### src/rtl/ntt_pkg.sv
// rtl/ntt_pkg.sv - shared types and constants for the NTT skid buffer
//
// skid_state_t    : buffer occupancy state (EMPTY, BUSY, FULL)
// NTT_STALL_CNT_W : width of the optional stall counter

package ntt_pkg;

    typedef enum logic [1:0] {
        EMPTY = 2'd0,
        BUSY  = 2'd1,
        FULL  = 2'd2
    } skid_state_t;

    localparam int NTT_STALL_CNT_W = 16;

endpackage

### src/rtl/ntt_en_reg.sv
// rtl/ntt_en_reg.sv - N-bit register with load enable and async active-low reset
//
// Ports:
//   clk : clock
//   rst : asynchronous active-low reset, clears q to 0
//   en  : load enable
//   d   : data in
//   q   : registered data out

module ntt_en_reg #(
    parameter int N = 2
) (
    input  logic         clk,
    input  logic         rst,
    input  logic         en,
    input  logic [N-1:0] d,
    output logic [N-1:0] q
);

    always_ff @(posedge clk or negedge rst) begin
        if (!rst) begin
            q <= '0;
        end else if (en) begin
            q <= d;
        end
    end

endmodule

### src/rtl/ntt_skid_buffer.sv
// rtl/ntt_skid_buffer.sv - two-entry elastic valid/ready pipeline register
//
// Optional feature macro: NTT_SKID_STATS_EN (adds the stall_cnt port).
//
// Ports:
//   clk       : clock
//   rst       : asynchronous active-low reset
//   s_data    : upstream data
//   s_valid   : upstream word present
//   s_ready   : buffer can accept (registered)
//   m_data    : downstream data (registered, main register)
//   m_valid   : m_data holds a valid word (registered)
//   m_ready   : downstream accepts
//   stall_cnt : saturating count of cycles with m_valid && !m_ready
//               (NTT_SKID_STATS_EN only)

module ntt_skid_buffer
    import ntt_pkg::*;
#(
    parameter int N = 2
) (
    input  logic         clk,
    input  logic         rst,
    input  logic [N-1:0] s_data,
    input  logic         s_valid,
    output logic         s_ready,
    output logic [N-1:0] m_data,
    output logic         m_valid,
    input  logic         m_ready
`ifdef NTT_SKID_STATS_EN
    ,
    output logic [NTT_STALL_CNT_W-1:0] stall_cnt
`endif
);

    skid_state_t  state;
    skid_state_t  state_nxt;
    logic         in_xfer;
    logic         main_en;
    logic         skid_en;
    logic [N-1:0] main_d;
    logic [N-1:0] skid_q;

    // s_ready is zero in FULL and during the first cycle after reset, so
    // gating with it covers both cases where the input must be ignored.
    assign in_xfer = s_valid && s_ready;

    // When draining from FULL the skid word moves forward; otherwise the
    // main register only ever loads fresh upstream data.
    assign main_d = (state == FULL) ? skid_q : s_data;

    always_comb begin
        state_nxt = state;
        main_en   = 1'b0;
        skid_en   = 1'b0;
        case (state)
            EMPTY: begin
                if (in_xfer) begin
                    main_en   = 1'b1;
                    state_nxt = BUSY;
                end
            end
            BUSY: begin
                if (in_xfer && m_ready) begin
                    main_en = 1'b1;
                end else if (in_xfer) begin
                    skid_en   = 1'b1;
                    state_nxt = FULL;
                end else if (m_ready) begin
                    state_nxt = EMPTY;
                end
            end
            FULL: begin
                if (m_ready) begin
                    main_en   = 1'b1;
                    state_nxt = BUSY;
                end
            end
            default: begin
                state_nxt = EMPTY;
            end
        endcase
    end

    // Handshake outputs are decoded from the next state so they are plain
    // flops with no combinational path from m_ready.
    always_ff @(posedge clk or negedge rst) begin
        if (!rst) begin
            state   <= EMPTY;
            m_valid <= 1'b0;
            s_ready <= 1'b0;
        end else begin
            state   <= state_nxt;
            m_valid <= (state_nxt != EMPTY);
            s_ready <= (state_nxt != FULL);
        end
    end

    ntt_en_reg #(.N(N)) u_main_reg (
        .clk (clk),
        .rst (rst),
        .en  (main_en),
        .d   (main_d),
        .q   (m_data)
    );

    ntt_en_reg #(.N(N)) u_skid_reg (
        .clk (clk),
        .rst (rst),
        .en  (skid_en),
        .d   (s_data),
        .q   (skid_q)
    );

`ifdef NTT_SKID_STATS_EN
    always_ff @(posedge clk or negedge rst) begin
        if (!rst) begin
            stall_cnt <= '0;
        end else if (m_valid && !m_ready && (stall_cnt != '1)) begin
            stall_cnt <= stall_cnt + 1'b1;
        end
    end
`endif

endmodule

### config.mk
export PLATFORM = ihp-sg13g2
export DESIGN_NAME = ntt_skid_buffer
export DESIGN_NICKNAME = d
export VERILOG_FILES = /design/src/rtl/ntt_pkg.sv /design/src/rtl/ntt_en_reg.sv /design/src/rtl/ntt_skid_buffer.sv
export SDC_FILE = /design/constraint.sdc
export NUM_CORES = 1
export LEC_CHECK = 0
export BUFFER_PORTS_ARGS = -buffer_cell sg13g2_buf_2
export CAP_MARGIN = 20
export CORE_AREA = 20 20 83 86
export DETAILED_ROUTE_END_ITERATION = 8
export DIE_AREA = 0 0 103 106
export PLACE_DENSITY = 0.35
export RECOVER_POWER = 25
export SETUP_SLACK_MARGIN = 0.3
export SLEW_MARGIN = 20
export SYNTH_ARGS = -nofsm -noshare
export SYNTH_HDL_FRONTEND = slang
export SYNTH_SLANG_ARGS = --single-unit
### constraint.sdc
create_clock -name clk -period 0.81 [get_ports clk]
set_input_delay 0.2025 -clock clk [delete_from_list [all_inputs] [get_ports clk]]
set_output_delay 0.2025 -clock clk [all_outputs]
set_load 0.05 [all_outputs]
Yosys cells after proc, flatten, opt, wreduce, memory -nomap -nowiden
Index checks and enable logic that the tools add are counted.
Word-level totals
  bits of input ports: 6
  flip-flop bits (word level): 8
  output and inout bits: 4
  logic and storage cells: 25
Cells by class
  multiplexer cells: 13
  reductions and logical operators: 4
  eq/ne operators: 3
Operators with widths (number)
  2-bit 2-to-1 mux: 6
  2-bit one-hot mux with 3 select lines: 1
  1-bit 2-to-1 mux: 5
  1-bit one-hot mux with 3 select lines: 1
  2-bit by 1-bit equality test with 1-bit output (second input constant): 1
  2-bit equality test (second input constant): 1
  1-bit logical AND: 2
  2-bit logical NOT: 1
  2-bit != test (second input constant): 1
  2-bit nonzero test: 1

Longest topological paths before layout
Gate-level depths: netlist (run 1).
  depth in word-level cells: 5
  depth in mapped cells: 4
  mapped depth without buffers: 4

Modules after synthesis
Synthesis (run 1) repeated with hierarchy kept, for this count alone.
Unflattened totals
  cells, all modules: 32
  area, all modules: 676.8 um^2
Modules (own cells, without submodules)
  ntt_skid_buffer: sequential area each 196.0 um^2, area an instance 408.2 um^2, cells each 24, instances 1
  ntt_en_reg: sequential area each 98.0 um^2, area an instance 134.3 um^2, cells each 4, instances 2

Worst setup path before layout (run 1)
OpenSTA, ideal clock, no wires.
  path type: register -> register
  start point: reg s_ready
  end point: reg u_skid_reg.q[0]
  path buffers: 0
  stages on the path, launching flop included: 5
  setup time: 122 ps
  clock period less this slack: 934 ps
  path slack: -124 ps
  arrival time: 813 ps
  required time: 688 ps
  cell sequence: dfrbpq_1 -> nand2_2 -> nor2_1 -> and2_1 -> mux2_1
Between the ends
  cells in the longest elaborated chain, start to end: 4
  elaborated cells between the ends (all ways): 5
  classes of those cells: mux: 3; reduce/logical: 2
Ends and longest elaborated chain
  start: declaration: line ntt_skid_buffer.sv:26  | output logic s_ready,
  start signal: assignment: line ntt_skid_buffer.sv:95  | s_ready <= (state_nxt != FULL);
  1-bit logical AND (*): line ntt_skid_buffer.sv:46  | assign in_xfer = s_valid && s_ready;
  1-bit 2-to-1 mux or 1-bit logical AND (tied branches): line ntt_skid_buffer.sv:66, ntt_skid_buffer.sv:64
  1-bit 2-to-1 mux (*): line ntt_skid_buffer.sv:64  | if (in_xfer && m_ready) begin
  1-bit 2-to-1 mux (*): line ntt_skid_buffer.sv:56  | case (state)
  end signal: assignment: line ntt_en_reg.sv:22  | q <= '0;
  end signal: assignment: line ntt_en_reg.sv:24  | q <= d;
  end: declaration: line ntt_en_reg.sv:17  | output logic [N-1:0] q
Mark *: on every way between the ends. The rest lies on a longest branch, timed or not.
A chain may end at the register's enable or synchronous reset.

Worst setup path after layout (run 1)
  start point: reg state[0]
  end point: reg u_main_reg.q[1]
Between the ends
  cells in the longest elaborated chain, start to end: 2
  elaborated cells between the ends (all ways): 5
  classes of those cells: eq/ne: 2; mux: 2; reduce/logical: 1
Ends and longest elaborated chain
  start: declaration: line ntt_skid_buffer.sv:36  | skid_state_t state;
  start signal: assignment: line ntt_skid_buffer.sv:93  | state <= state_nxt;
  2-bit equality test, or another cell as far along: line ntt_skid_buffer.sv:50, ntt_skid_buffer.sv:56
  1-bit one-hot mux with 3 select lines or 2-bit 2-to-1 mux (tied branches): line ntt_skid_buffer.sv:56, ntt_skid_buffer.sv:50
  end signal: assignment: line ntt_en_reg.sv:22
  end signal: assignment: line ntt_en_reg.sv:24
  end: declaration: line ntt_en_reg.sv:17
Parallel ways exist; a longest one is shown, timed or not.

==> results of run 1 <==
==> per-stage QoR <==
step                instance area (um^2)  power (mW)   util  instances
floorplan                            673        1.08      -         31
global placement                     827        1.24  0.219         50
detailed placement                   827        1.23  0.219         50
CTS                                  945        1.55  0.250         57
global route                        1040        1.71  0.275         59
finish                              1040        1.62  0.275         59
==> worst max-delay path, delay by kind of cell, from the launching register on <==
kind,cells,cell delay (ps)
multiplexers,1,190
AND/OR/NAND/NOR,1,90
AO/OA/AOI/OAI,2,210
flip-flops,1,190
==> cell families (layout without fill, tap and decap cells) <==
logic type             after synthesis  count (layout)  share of synthesized area
AND/OR/NAND/NOR                      8               8                      0.107
multiplexers                         6               6                      0.171
buffers and inverters                1              29                    0.00826
AO/OA/AOI/OAI                        8               8                      0.118
flip-flops                           8               8                      0.595
==> final cells by class <==
| class | instances | area (um^2) | share of cell area |
|---|---|---|---|
| clock buffers | 4 | 34.5 | 0.0332 |
| inverters | 1 | 7.26 | 0.00698 |
| multi-input cells | 22 | 278 | 0.267 |
| flip-flops and latches | 8 | 397 | 0.382 |
| repair buffers | 24 | 323 | 0.311 |
==> sequential cells by signal, indices dropped and copies added, names as in the netlist <==
| signal | flops |
|---|---|
| m_valid | 1 |
| state | 2 |
| u_main_reg.q | 2 |
| s_ready | 1 |
| u_skid_reg.q | 2 |
==> what timing repair did <==
action | in CTS | in global routing
setup endpoints to repair | 12 | 12
hold buffers | 0 | 0
pin swaps | 1 | 1
setup buffers | 3 | 2
resized for setup | 10 | 6
==> synth_stat cells <==
cell type | instances | area [um^2]
nand2_1 | 2 | 14.5
nand2b_2 | 1 | 14.5
a21oi_1 | 3 | 27.2
nand2_2 | 1 | 10.9
inv_1 | 1 | 5.44
mux2_1 | 4 | 72.6
o21ai_1 | 3 | 27.2
dfrbpq_1 | 8 | 392
a21o_1 | 1 | 12.7
and2_1 | 1 | 9.07
a22oi_1 | 1 | 10.8
mux2_2 | 2 | 39.9
nor2_1 | 3 | 21.8
==> metal layers <==
layer | vias to the layer above | part of all wire
Metal5 | - | 0
Metal4 | 0 | 0
Metal3 | 0 | 0.45
Metal2 | 119 | 0.55
Metal1 | 171 | -
==> power groups by stage <==
| stage | clock network (mW) | logic [mW] | registers (mW) |
|---|---|---|---|
| 2_1_floorplan | 0 | 0.169 | 0.914 |
| 3_3_place_gp | 0 | 0.449 | 0.792 |
| 3_5_place_dp | 0 | 0.439 | 0.794 |
| 4_1_cts | 0.181 | 0.574 | 0.800 |
| 5_1_grt | 0.196 | 0.697 | 0.813 |
| 6_report | 0.173 | 0.646 | 0.802 |
==> path summary, 6_finish.rpt <==
path	to	from	depth (start not counted)
min in group asynchronous	s_ready$_DFF_PN0_	rst	1
hold / removal	state[1]$_DFF_PN0_	m_ready	2
max in group asynchronous	m_valid$_DFF_PN0_	rst	1
setup / recovery	u_main_reg.q[1]$_DFFE_PN0P_	state[0]$_DFF_PN0_	4
setup reg to reg	u_main_reg.q[1]$_DFFE_PN0P_	state[0]$_DFF_PN0_	4
hold reg to reg	u_skid_reg.q[0]$_DFFE_PN0P_	u_skid_reg.q[0]$_DFFE_PN0P_	1
==> placed cells by master, fill, tap and decap left out <==
cell type  netlist  layout
and2_1           1       1
buf_1            0      15
a21oi_2          0       1
mux2_1           4       4
nand2b_2         1       1
a22oi_1          1       1
inv_2            0       1
buf_2            0       7
nor2_1           3       1
nand2_2          1       2
a21oi_1          3       2
o21ai_1          3       3
a21o_1           1       1
nand2_1          2       1
dfrbpq_1         8       5
mux2_2           2       2
nor2_2           0       2
buf_8            0       4
dfrbpq_2         0       3
buf_16           0       2
==> flow_metrics.env, run 1 <==
export IMPL_detailroute_wirelength_metal3_um=554
export IMPL_yosysSeqAreaShare=0.595
export IMPL_finish_net_count=66
export IMPL_critPathKind="flop to flop"
export IMPL_setup_tns_ps=0
export IMPL_p_switching_mw=0.416
export IMPL_htreeDepth=1
export IMPL_netlist_area_um2=659
export IMPL_crit_path_max_incr_delay_ps=190
export IMPL_drv_fanout=0
export IMPL_cts_tree="done"
export IMPL_hold_ws_ps=200
export IMPL_route_detailed_vias_per_inst=4.92
export IMPL_leakagePower_nw=179
export IMPL_final_setup_skew_ps=0.364
export IMPL_p_per_area_nw_per_um2=1560
export IMPL_row_count=16
export IMPL_p_comb_frac=0.399
export IMPL_numCtsBuffers=3
export IMPL_power_report_internal_total_mw=1.20
export IMPL_worst_slack_ps=5.12
export IMPL_worst_r2r_setup_slack_ps=5
export IMPL_area_of_the_die_um2=10900
export IMPL_status="finished, final reports clean"
export IMPL_initial_antenna_violation_count=0
export IMPL_setup_worst_path_end_class="flop"
export IMPL_grt_pass1_wl_mm=1.92
export IMPL_yosys_cell_types_count=13
export IMPL_worst_path_max_fanout=3
export IMPL_finalSetupViolCount=0
export IMPL_power_sequential_fraction=0.495
export IMPL_tap_cell_count=0
export IMPL_timing_final_crit_share=0.994
export IMPL_ir_drop_mv=3.60
export IMPL_io_pins=10
export IMPL_power_frac_clock=0.106
export IMPL_yosysWarnings=1
export IMPL_groute_layer_metal4_usage=0
export IMPL_drc=0
export IMPL_initial_utilization=0.175
export IMPL_required_ps=850
export IMPL_p_sw_frac=0.257
export IMPL_slew_limit_headroom=0.907
export IMPL_syn_nets=37
export IMPL_gp_congestion=0.469
export IMPL_grt_max_degree=9
export IMPL_grt_metal2_usage=0.0428
export IMPL_wl_per_cell_um=21.0
export IMPL_clock_sink_count=8
export IMPL_post_route_cells_drive_above_1_share=0.424
export IMPL_drt_pass1_iter_count=2
export IMPL_grt_setup_unrepaired="true"
export IMPL_wl_metal4_um=0
export IMPL_flops_latches_synth=8
export IMPL_post_synth_cell_area_avg_um2=21.2
export IMPL_fp_coreArea_um2=3770
export IMPL_clock_fmax_mhz=1240
export IMPL_grt_overflow=0
export IMPL_route_layer_metal2_wl_um=685
export IMPL_num_vias=290
export IMPL_floorplan_die_height_um=106
export IMPL_placement_io_buffers=9
export IMPL_dieWidth_um=103
export IMPL_min_delay_path_class="primary input to flop"
export IMPL_track_usage=0.0178
export IMPL_cts_root_buffer_cell="buf_2"
export IMPL_drv_slew=0
export IMPL_critical_path_startpoint_type="flop"
export IMPL_worst_ep_arrival_time_ps=850
export IMPL_worst_path_max_delay_cell="dfrbpq_1"
export IMPL_grt_busiest_layer="Metal2"
export IMPL_max_slew_worst_pin_slew_ps=233
export IMPL_final_period_minus_worst_setup_slack_ps=805
export IMPL_path_clk_slew_ps=50
export IMPL_postRouteWirelength_mm=1.24
export IMPL_max_cap_viol_count=0
export IMPL_fillers=257
export IMPL_dp_slack_ps=-36.5
export IMPL_post_synth_inst_count=31
export IMPL_antenna_diode_count=0
export IMPL_timing_critical_path_cells="nand2b_2 > o21ai_1 > a22oi_1 > mux2_1"
export IMPL_final_antenna_net_count=0
export IMPL_clockBufferDepth=2
export IMPL_worst_skew_pair_late_latency_ps=150
export IMPL_place_detailed_hpwl_um=970
export IMPL_timing_hold_violations_final=0
export IMPL_global_route_usage_metal3=0.0303
export IMPL_drt_first_iter_violations=7
export IMPL_number_of_global_route_vias_before_repair=315
export IMPL_areaGrowthSynthToFinish_pct=57.9
(Power assumes the default switching activity.)
==> run 2, diff against run 1 <==
--- a/constraint.sdc
+++ b/constraint.sdc
@@ -3,2 +3,2 @@
 set_output_delay 0.2025 -clock clk [all_outputs]
-set_load 0.05 [all_outputs]
+set_load 0.005 [all_outputs]
==> run 2 against run 1 <==
Net effect: sequential share of layout area grew 3.0 points; clock-buffer cell count is the same; final area shrank 7.7%; flip-flop and latch count is the same; wire length grew 6.8%; final cell count grew 5.1%; die area is the same; critical endpoint is now u_skid_reg.q[1]$_DFFE_PN0P_; largest cell class unchanged.
==> flow_metrics.env, run 2 (synthesis results as in run 1) <==
export IMPL_fillers=275
export IMPL_detailroute_wirelength_metal3_um=665
export IMPL_critical_path_top_delay_family="flip-flops"
export IMPL_timing_critical_path_cells="buf_2 > buf_8 > inv_4 > nor2_2 > and2_2 > mux2_1"
export IMPL_initial_utilization=0.175
export IMPL_finish_net_count=69
export IMPL_worst_ep_arrival_time_ps=850
export IMPL_place_detailed_hpwl_mm=1.00
export IMPL_hold_start="m_ready"
export IMPL_worst_path_max_fanout=2
export IMPL_final_antenna_net_count=0
export IMPL_drc=0
export IMPL_p_per_area_nw_per_um2=1450
export IMPL_grt_max_degree=9
export IMPL_critPathKind="flop to flop"
export IMPL_area_sequential_um2=396
export IMPL_grt_pass1_wl_mm=2.02
export IMPL_finalSetupViolCount=0
export IMPL_grt_overflow=0
export IMPL_postRouteWirelength_mm=1.32
export IMPL_drt_first_iter_violations=0
export IMPL_route_detailed_vias_per_inst=5.03
export IMPL_htreeDepth=1
export IMPL_row_count=16
export IMPL_worst_hold_path_endpoint="state[1]$_DFF_PN0_"
export IMPL_num_vias=312
export IMPL_route_top_layer_used="Metal3"
export IMPL_drv_slew=0
export IMPL_post_route_cells_drive_above_1_share=0.468
export IMPL_reg2reg_to="u_skid_reg.q[1]$_DFFE_PN0P_"
export IMPL_io_pins=10
export IMPL_floorplan_die_height_um=106
export IMPL_leakagePower_nw=179
export IMPL_track_usage=0.0182
export IMPL_drt_pass1_iter_count=1
export IMPL_area_used_by_multi_input_combinational_logic_um2=285
export IMPL_area_of_the_die_um2=10900
export IMPL_biggestRegsByFlops="state: 2 flops, u_main_reg.q: 2 flops, u_skid_reg.q: 2 flops"
export IMPL_worst_r2r_setup_slack_ps=10
export IMPL_cp_bufs_invs=3
export IMPL_path_depth=6
export IMPL_timing_final_crit_share=0.988
export IMPL_max_cap_viol_count=0
export IMPL_wl_per_cell_um=21.4
export IMPL_fp_coreArea_um2=3770
export IMPL_slew_limit_headroom=0.904
export IMPL_status="finished, final reports clean"
export IMPL_clock_sink_count=8
export IMPL_route_layer_metal2_wl_um=658
export IMPL_worst_path_max_delay_cell="dfrbpq_2"
export IMPL_final_period_minus_worst_setup_slack_ps=800
export IMPL_max_slew_worst_pin_slew_ps=240
export IMPL_grt_setup_unrepaired="true"
export IMPL_clock_fmax_mhz=1250
export IMPL_critical_path_startpoint_type="flop"
export IMPL_setup_worst_path_end_class="flop"
export IMPL_ir_drop_mv=6.40
export IMPL_r2r_depth=6
export IMPL_wl_metal4_um=0
export IMPL_required_ps=850
export IMPL_placement_io_buffers=9
export IMPL_worst_reg2reg_startpoint="state[0]$_DFF_PN0_"
export IMPL_setup_tns_ps=0
export IMPL_drv_fanout=0
export IMPL_clockBufferDepth=2
export IMPL_areaGrowthSynthToFinish_pct=45.7
export IMPL_number_of_global_route_vias_before_repair=339
export IMPL_min_delay_path_class="primary input to flop"
export IMPL_initial_antenna_violation_count=0
export IMPL_gp_congestion=0.477
export IMPL_path_clk_slew_ps=50
export IMPL_dieWidth_um=103
export IMPL_numCtsBuffers=3
export IMPL_min_delay_path_depth=2
export IMPL_antenna_diode_count=0
export IMPL_crit_path_max_incr_delay_ps=190
export IMPL_tap_cell_count=0
export IMPL_final_setup_skew_ps=0.211
export IMPL_layout_core_utilization=0.254
export IMPL_cts_root_buffer_cell="buf_2"
export IMPL_timing_hold_violations_final=0
export IMPL_layout_cells_most_common_list="buf_2 (15), buf_1 (15), dfrbpq_1 (6)"
export IMPL_cts_tree="done"
export IMPL_worst_skew_pair_late_latency_ps=150
run 2: changes by cell type in the layout (fill, tap and decap cells not counted):
| cell | delta |
|---|---|
| a21oi_1 | -1 |
| a21oi_2 | +1 |
| and2_1 | -1 |
| and2_2 | +1 |
| buf_16 | -2 |
| buf_2 | +8 |
| buf_8 | -3 |
| dfrbpq_1 | +1 |
| dfrbpq_2 | -1 |
| inv_2 | -1 |
| inv_4 | +1 |
run 2: stage by stage:
step	hold slack, ps	area [um^2]	cells	setup WS, ps	power [mW]
2_1_floorplan	255	666	31	32.0	0.955
3_3_place_gp	308	813	49	-69.5	1.10
3_5_place_dp	312	813	49	-62.8	1.10
4_1_cts	192	900	58	25.8	1.32
5_1_grt	192	960	62	-44.9	1.47
6_report	200	960	62	9.84	1.40
run 2: layout make-up:
class,count,area share
Clock buffer,4,0.0359
Inverter,1,0.0113
Multi-Input combinational cell,22,0.297
Sequential cell,8,0.412
Timing Repair Buffer,27,0.244
run 2: worst register-to-register path, stage delays in order (launching register included):
cell and delay, ps:
dfrbpq_2 190, buf_2 70, buf_8 70, inv_4 20, nor2_2 60, and2_2 120
mux2_1 150
run 2: where the power goes:
group,total [mW],switching [mW],internal [mW]
sequential,0.782,0.0464,0.736
clock,0.181,0.0936,0.0872
combinational,0.434,0.157,0.276
run 2: worst max-delay path by stage:
stage | from | endpoint | slack, ps
final | state[0]$_DFF_PN0_ | u_skid_reg.q[1]$_DFFE_PN0P_ | 10
after global routing | state[0]$_DFF_PN0_ | u_main_reg.q[0]$_DFFE_PN0P_ | -40
after CTS | state[0]$_DFF_PN0_ | u_main_reg.q[1]$_DFFE_PN0P_ | 30
after detailed placement | s_valid | u_skid_reg.q[1]$_DFFE_PN0P_ | -60
after global placement | s_valid | u_skid_reg.q[1]$_DFFE_PN0P_ | -70
after floorplan | state[0]$_DFF_PN0_ | u_main_reg.q[0]$_DFFE_PN0P_ | 30
run 2: timing repair:
item,in CTS,in global routing
resized for setup,7,5
setup buffers,5,4
hold buffers,0,0
pin swaps,3,7
setup endpoints to repair,12,12
run 2: per-layer routing:
| metal | track usage | up-vias |
|---|---|---|
| Metal5 | 0 | - |
| Metal1 | - | 177 |
| Metal3 | 0.0339 | 0 |
| Metal4 | 0 | 0 |
| Metal2 | 0.0395 | 135 |
==> run 3, diff against run 2 <==
CORE_AREA = 25 25 88 91   (was 20 20 83 86)
DIE_AREA = 0 0 113 116   (was 0 0 103 106)
MAX_ROUTING_LAYER = Metal4   (was unset)
==> run 3 against run 2 <==
Net effect: the flow now finishes with violations (setup timing); clock skew is 6.3 ps higher; critical endpoint is now u_main_reg.q[0]$_DFFE_PN0P_; global-route usage increased by 0.41 points; highest routed layer is now Metal4; worst hold slack better by 9.6 ps; largest cell class unchanged; worst setup slack worse by 16 ps; final area down 0.57%.
==> flow_metrics.env, run 3 (synthesis results as in run 1) <==
export IMPL_worst_path_max_fanout=2
export IMPL_floorplan_die_height_um=116
export IMPL_wl_metal4_um=13
export IMPL_setup_tns_ps=-11.9
export IMPL_worst_ep_arrival_time_ps=870
export IMPL_timing_critical_path_cells="nand2b_2 > o21ai_1 > a22oi_1 > mux2_1"
export IMPL_finalInstanceArea_um2=954
export IMPL_antenna_diode_count=0
export IMPL_biggestRegsByFlops="state: 2 flops, u_main_reg.q: 2 flops, u_skid_reg.q: 2 flops"
export IMPL_row_count=17
export IMPL_io_pins=10
export IMPL_route_layer_metal2_wl_um=683
export IMPL_dieWidth_um=113
export IMPL_dp_slack_ps=-52.8
export IMPL_slew_limit_headroom=0.905
export IMPL_leakagePower_nw=195
export IMPL_post_route_cells_drive_above_1_share=0.475
export IMPL_status="finished with violations"
export IMPL_post_cts_hold_buffer_count=0
export IMPL_grt_setup_unrepaired="true"
export IMPL_most_common_cell_after_layout_fill_and_taps_aside="buf_1"
export IMPL_clock_sink_count=8
export IMPL_hold_ws_ps=209
export IMPL_timing_hold_violations_final=0
export IMPL_initial_antenna_violation_count=0
export IMPL_wl_per_cell_um=23.8
export IMPL_max_cap_viol_count=0
export IMPL_dpl_cell_area_um2=822
export IMPL_worst_r2r_setup_slack_ps=-6
export IMPL_min_delay_path_class="primary input to flop"
export IMPL_final_antenna_net_count=0
export IMPL_drv_slew=0
export IMPL_track_usage=0.0224
export IMPL_clockBufferDepth=2
export IMPL_critPathKind="flop to flop"
export IMPL_post_layout_total_power_mw=1.39
export IMPL_ir_drop_mv=6.03
export IMPL_path_clk_slew_ps=60
export IMPL_layout_cells_most_common_list="buf_1 (16), buf_2 (13), dfrbpq_1 (5)"
export IMPL_worst_path_max_delay_cell="dfrbpq_2"
export IMPL_finish_net_count=68
export IMPL_drt_first_iter_violations=17
export IMPL_route_detailed_vias_per_inst=5.15
export IMPL_grt_overflow=0
export IMPL_numCtsBuffers=3
export IMPL_setup_worst_path_end_class="flop"
export IMPL_initial_utilization=0.164
export IMPL_drv_fanout=0
export IMPL_num_vias=314
export IMPL_number_of_global_route_vias_before_repair=333
export IMPL_placement_io_buffers=9
export IMPL_drc=0
export IMPL_final_setup_skew_ps=6.48
export IMPL_worst_slack_ps=-6.20
export IMPL_tap_cell_count=0
export IMPL_p_per_area_nw_per_um2=1460
export IMPL_grt_max_degree=9
export IMPL_clock_fmax_mhz=1230
export IMPL_finalNonFillerCells=61
export IMPL_worst_skew_pair_late_latency_ps=160
export IMPL_htreeDepth=1
export IMPL_fp_coreArea_um2=4010
export IMPL_area_of_the_die_um2=13100
export IMPL_grt_pass1_wl_mm=2.18
export IMPL_layout_core_utilization=0.238
export IMPL_cts_root_buffer_cell="buf_2"
export IMPL_detailroute_wirelength_metal3_um=757
export IMPL_max_slew_worst_pin_slew_ps=238
export IMPL_cts_tree="done"
export IMPL_place_detailed_hpwl_mm=1.06
export IMPL_critical_path_startpoint_type="flop"
export IMPL_drt_pass1_iter_count=4
export IMPL_areaGrowthSynthToFinish_pct=44.9
export IMPL_crit_path_max_incr_delay_ps=200
export IMPL_finalSetupViolCount=2
export IMPL_postRouteWirelength_mm=1.45
export IMPL_failing_checks="setup timing"
export IMPL_final_period_minus_worst_setup_slack_ps=816
export IMPL_gp_congestion=0.616
export IMPL_required_ps=860
export IMPL_placedCellCount=50
export IMPL_timing_final_crit_share=1.01
export IMPL_route_top_layer_used="Metal4"
[run 3: worst max-delay path: cells and delay by family, from the launching register on]
| kind | cells | cell delay, ps |
|---|---|---|
| AOI/OAI and AO/OA | 2 | 230 |
| muxes | 1 | 190 |
| DFF | 1 | 200 |
| and+or+nand+nor | 1 | 90 |
[run 3: worst paths after layout]
| path | startpoint | endpoint | depth (start not counted) |
|---|---|---|---|
| hold reg to reg | u_skid_reg.q[0]$_DFFE_PN0P_ | u_skid_reg.q[0]$_DFFE_PN0P_ | 1 |
| setup reg to reg | state[0]$_DFF_PN0_ | u_main_reg.q[0]$_DFFE_PN0P_ | 4 |
| hold / removal | m_ready | state[1]$_DFF_PN0_ | 2 |
| setup / recovery | state[0]$_DFF_PN0_ | u_main_reg.q[0]$_DFFE_PN0P_ | 4 |
| max in group asynchronous | rst | m_valid$_DFF_PN0_ | 1 |
| min in group asynchronous | rst | u_skid_reg.q[0]$_DFFE_PN0P_ | 1 |
[run 3: repair_timing]
item,CTS,global route
gates resized for setup,7,5
setup buffers,4,3
pin swaps,6,4
setup endpoints to repair,12,12
hold endpoints to repair,0,0
[run 3: area by class of cell]
class | instances | area (um^2)
multi-input combinational | 22 | 288
inverter | 1 | 10.9
sequential | 8 | 397
fill | 285 | 3060
clock buffer | 4 | 34.5
timing repair buffer | 26 | 223
[run 3: routing by layer]
metal / global-route usage / up-vias
Metal1: - / 175
Metal3: 0.0342 / 5
Metal2: 0.0299 / 134
Metal4: 0 / 0
Metal5: - / -
[run 3: report_power, final]
group          internal [mW]  switching, mW
combinational          0.265          0.159
clock                 0.0872         0.0931
sequential             0.738         0.0490
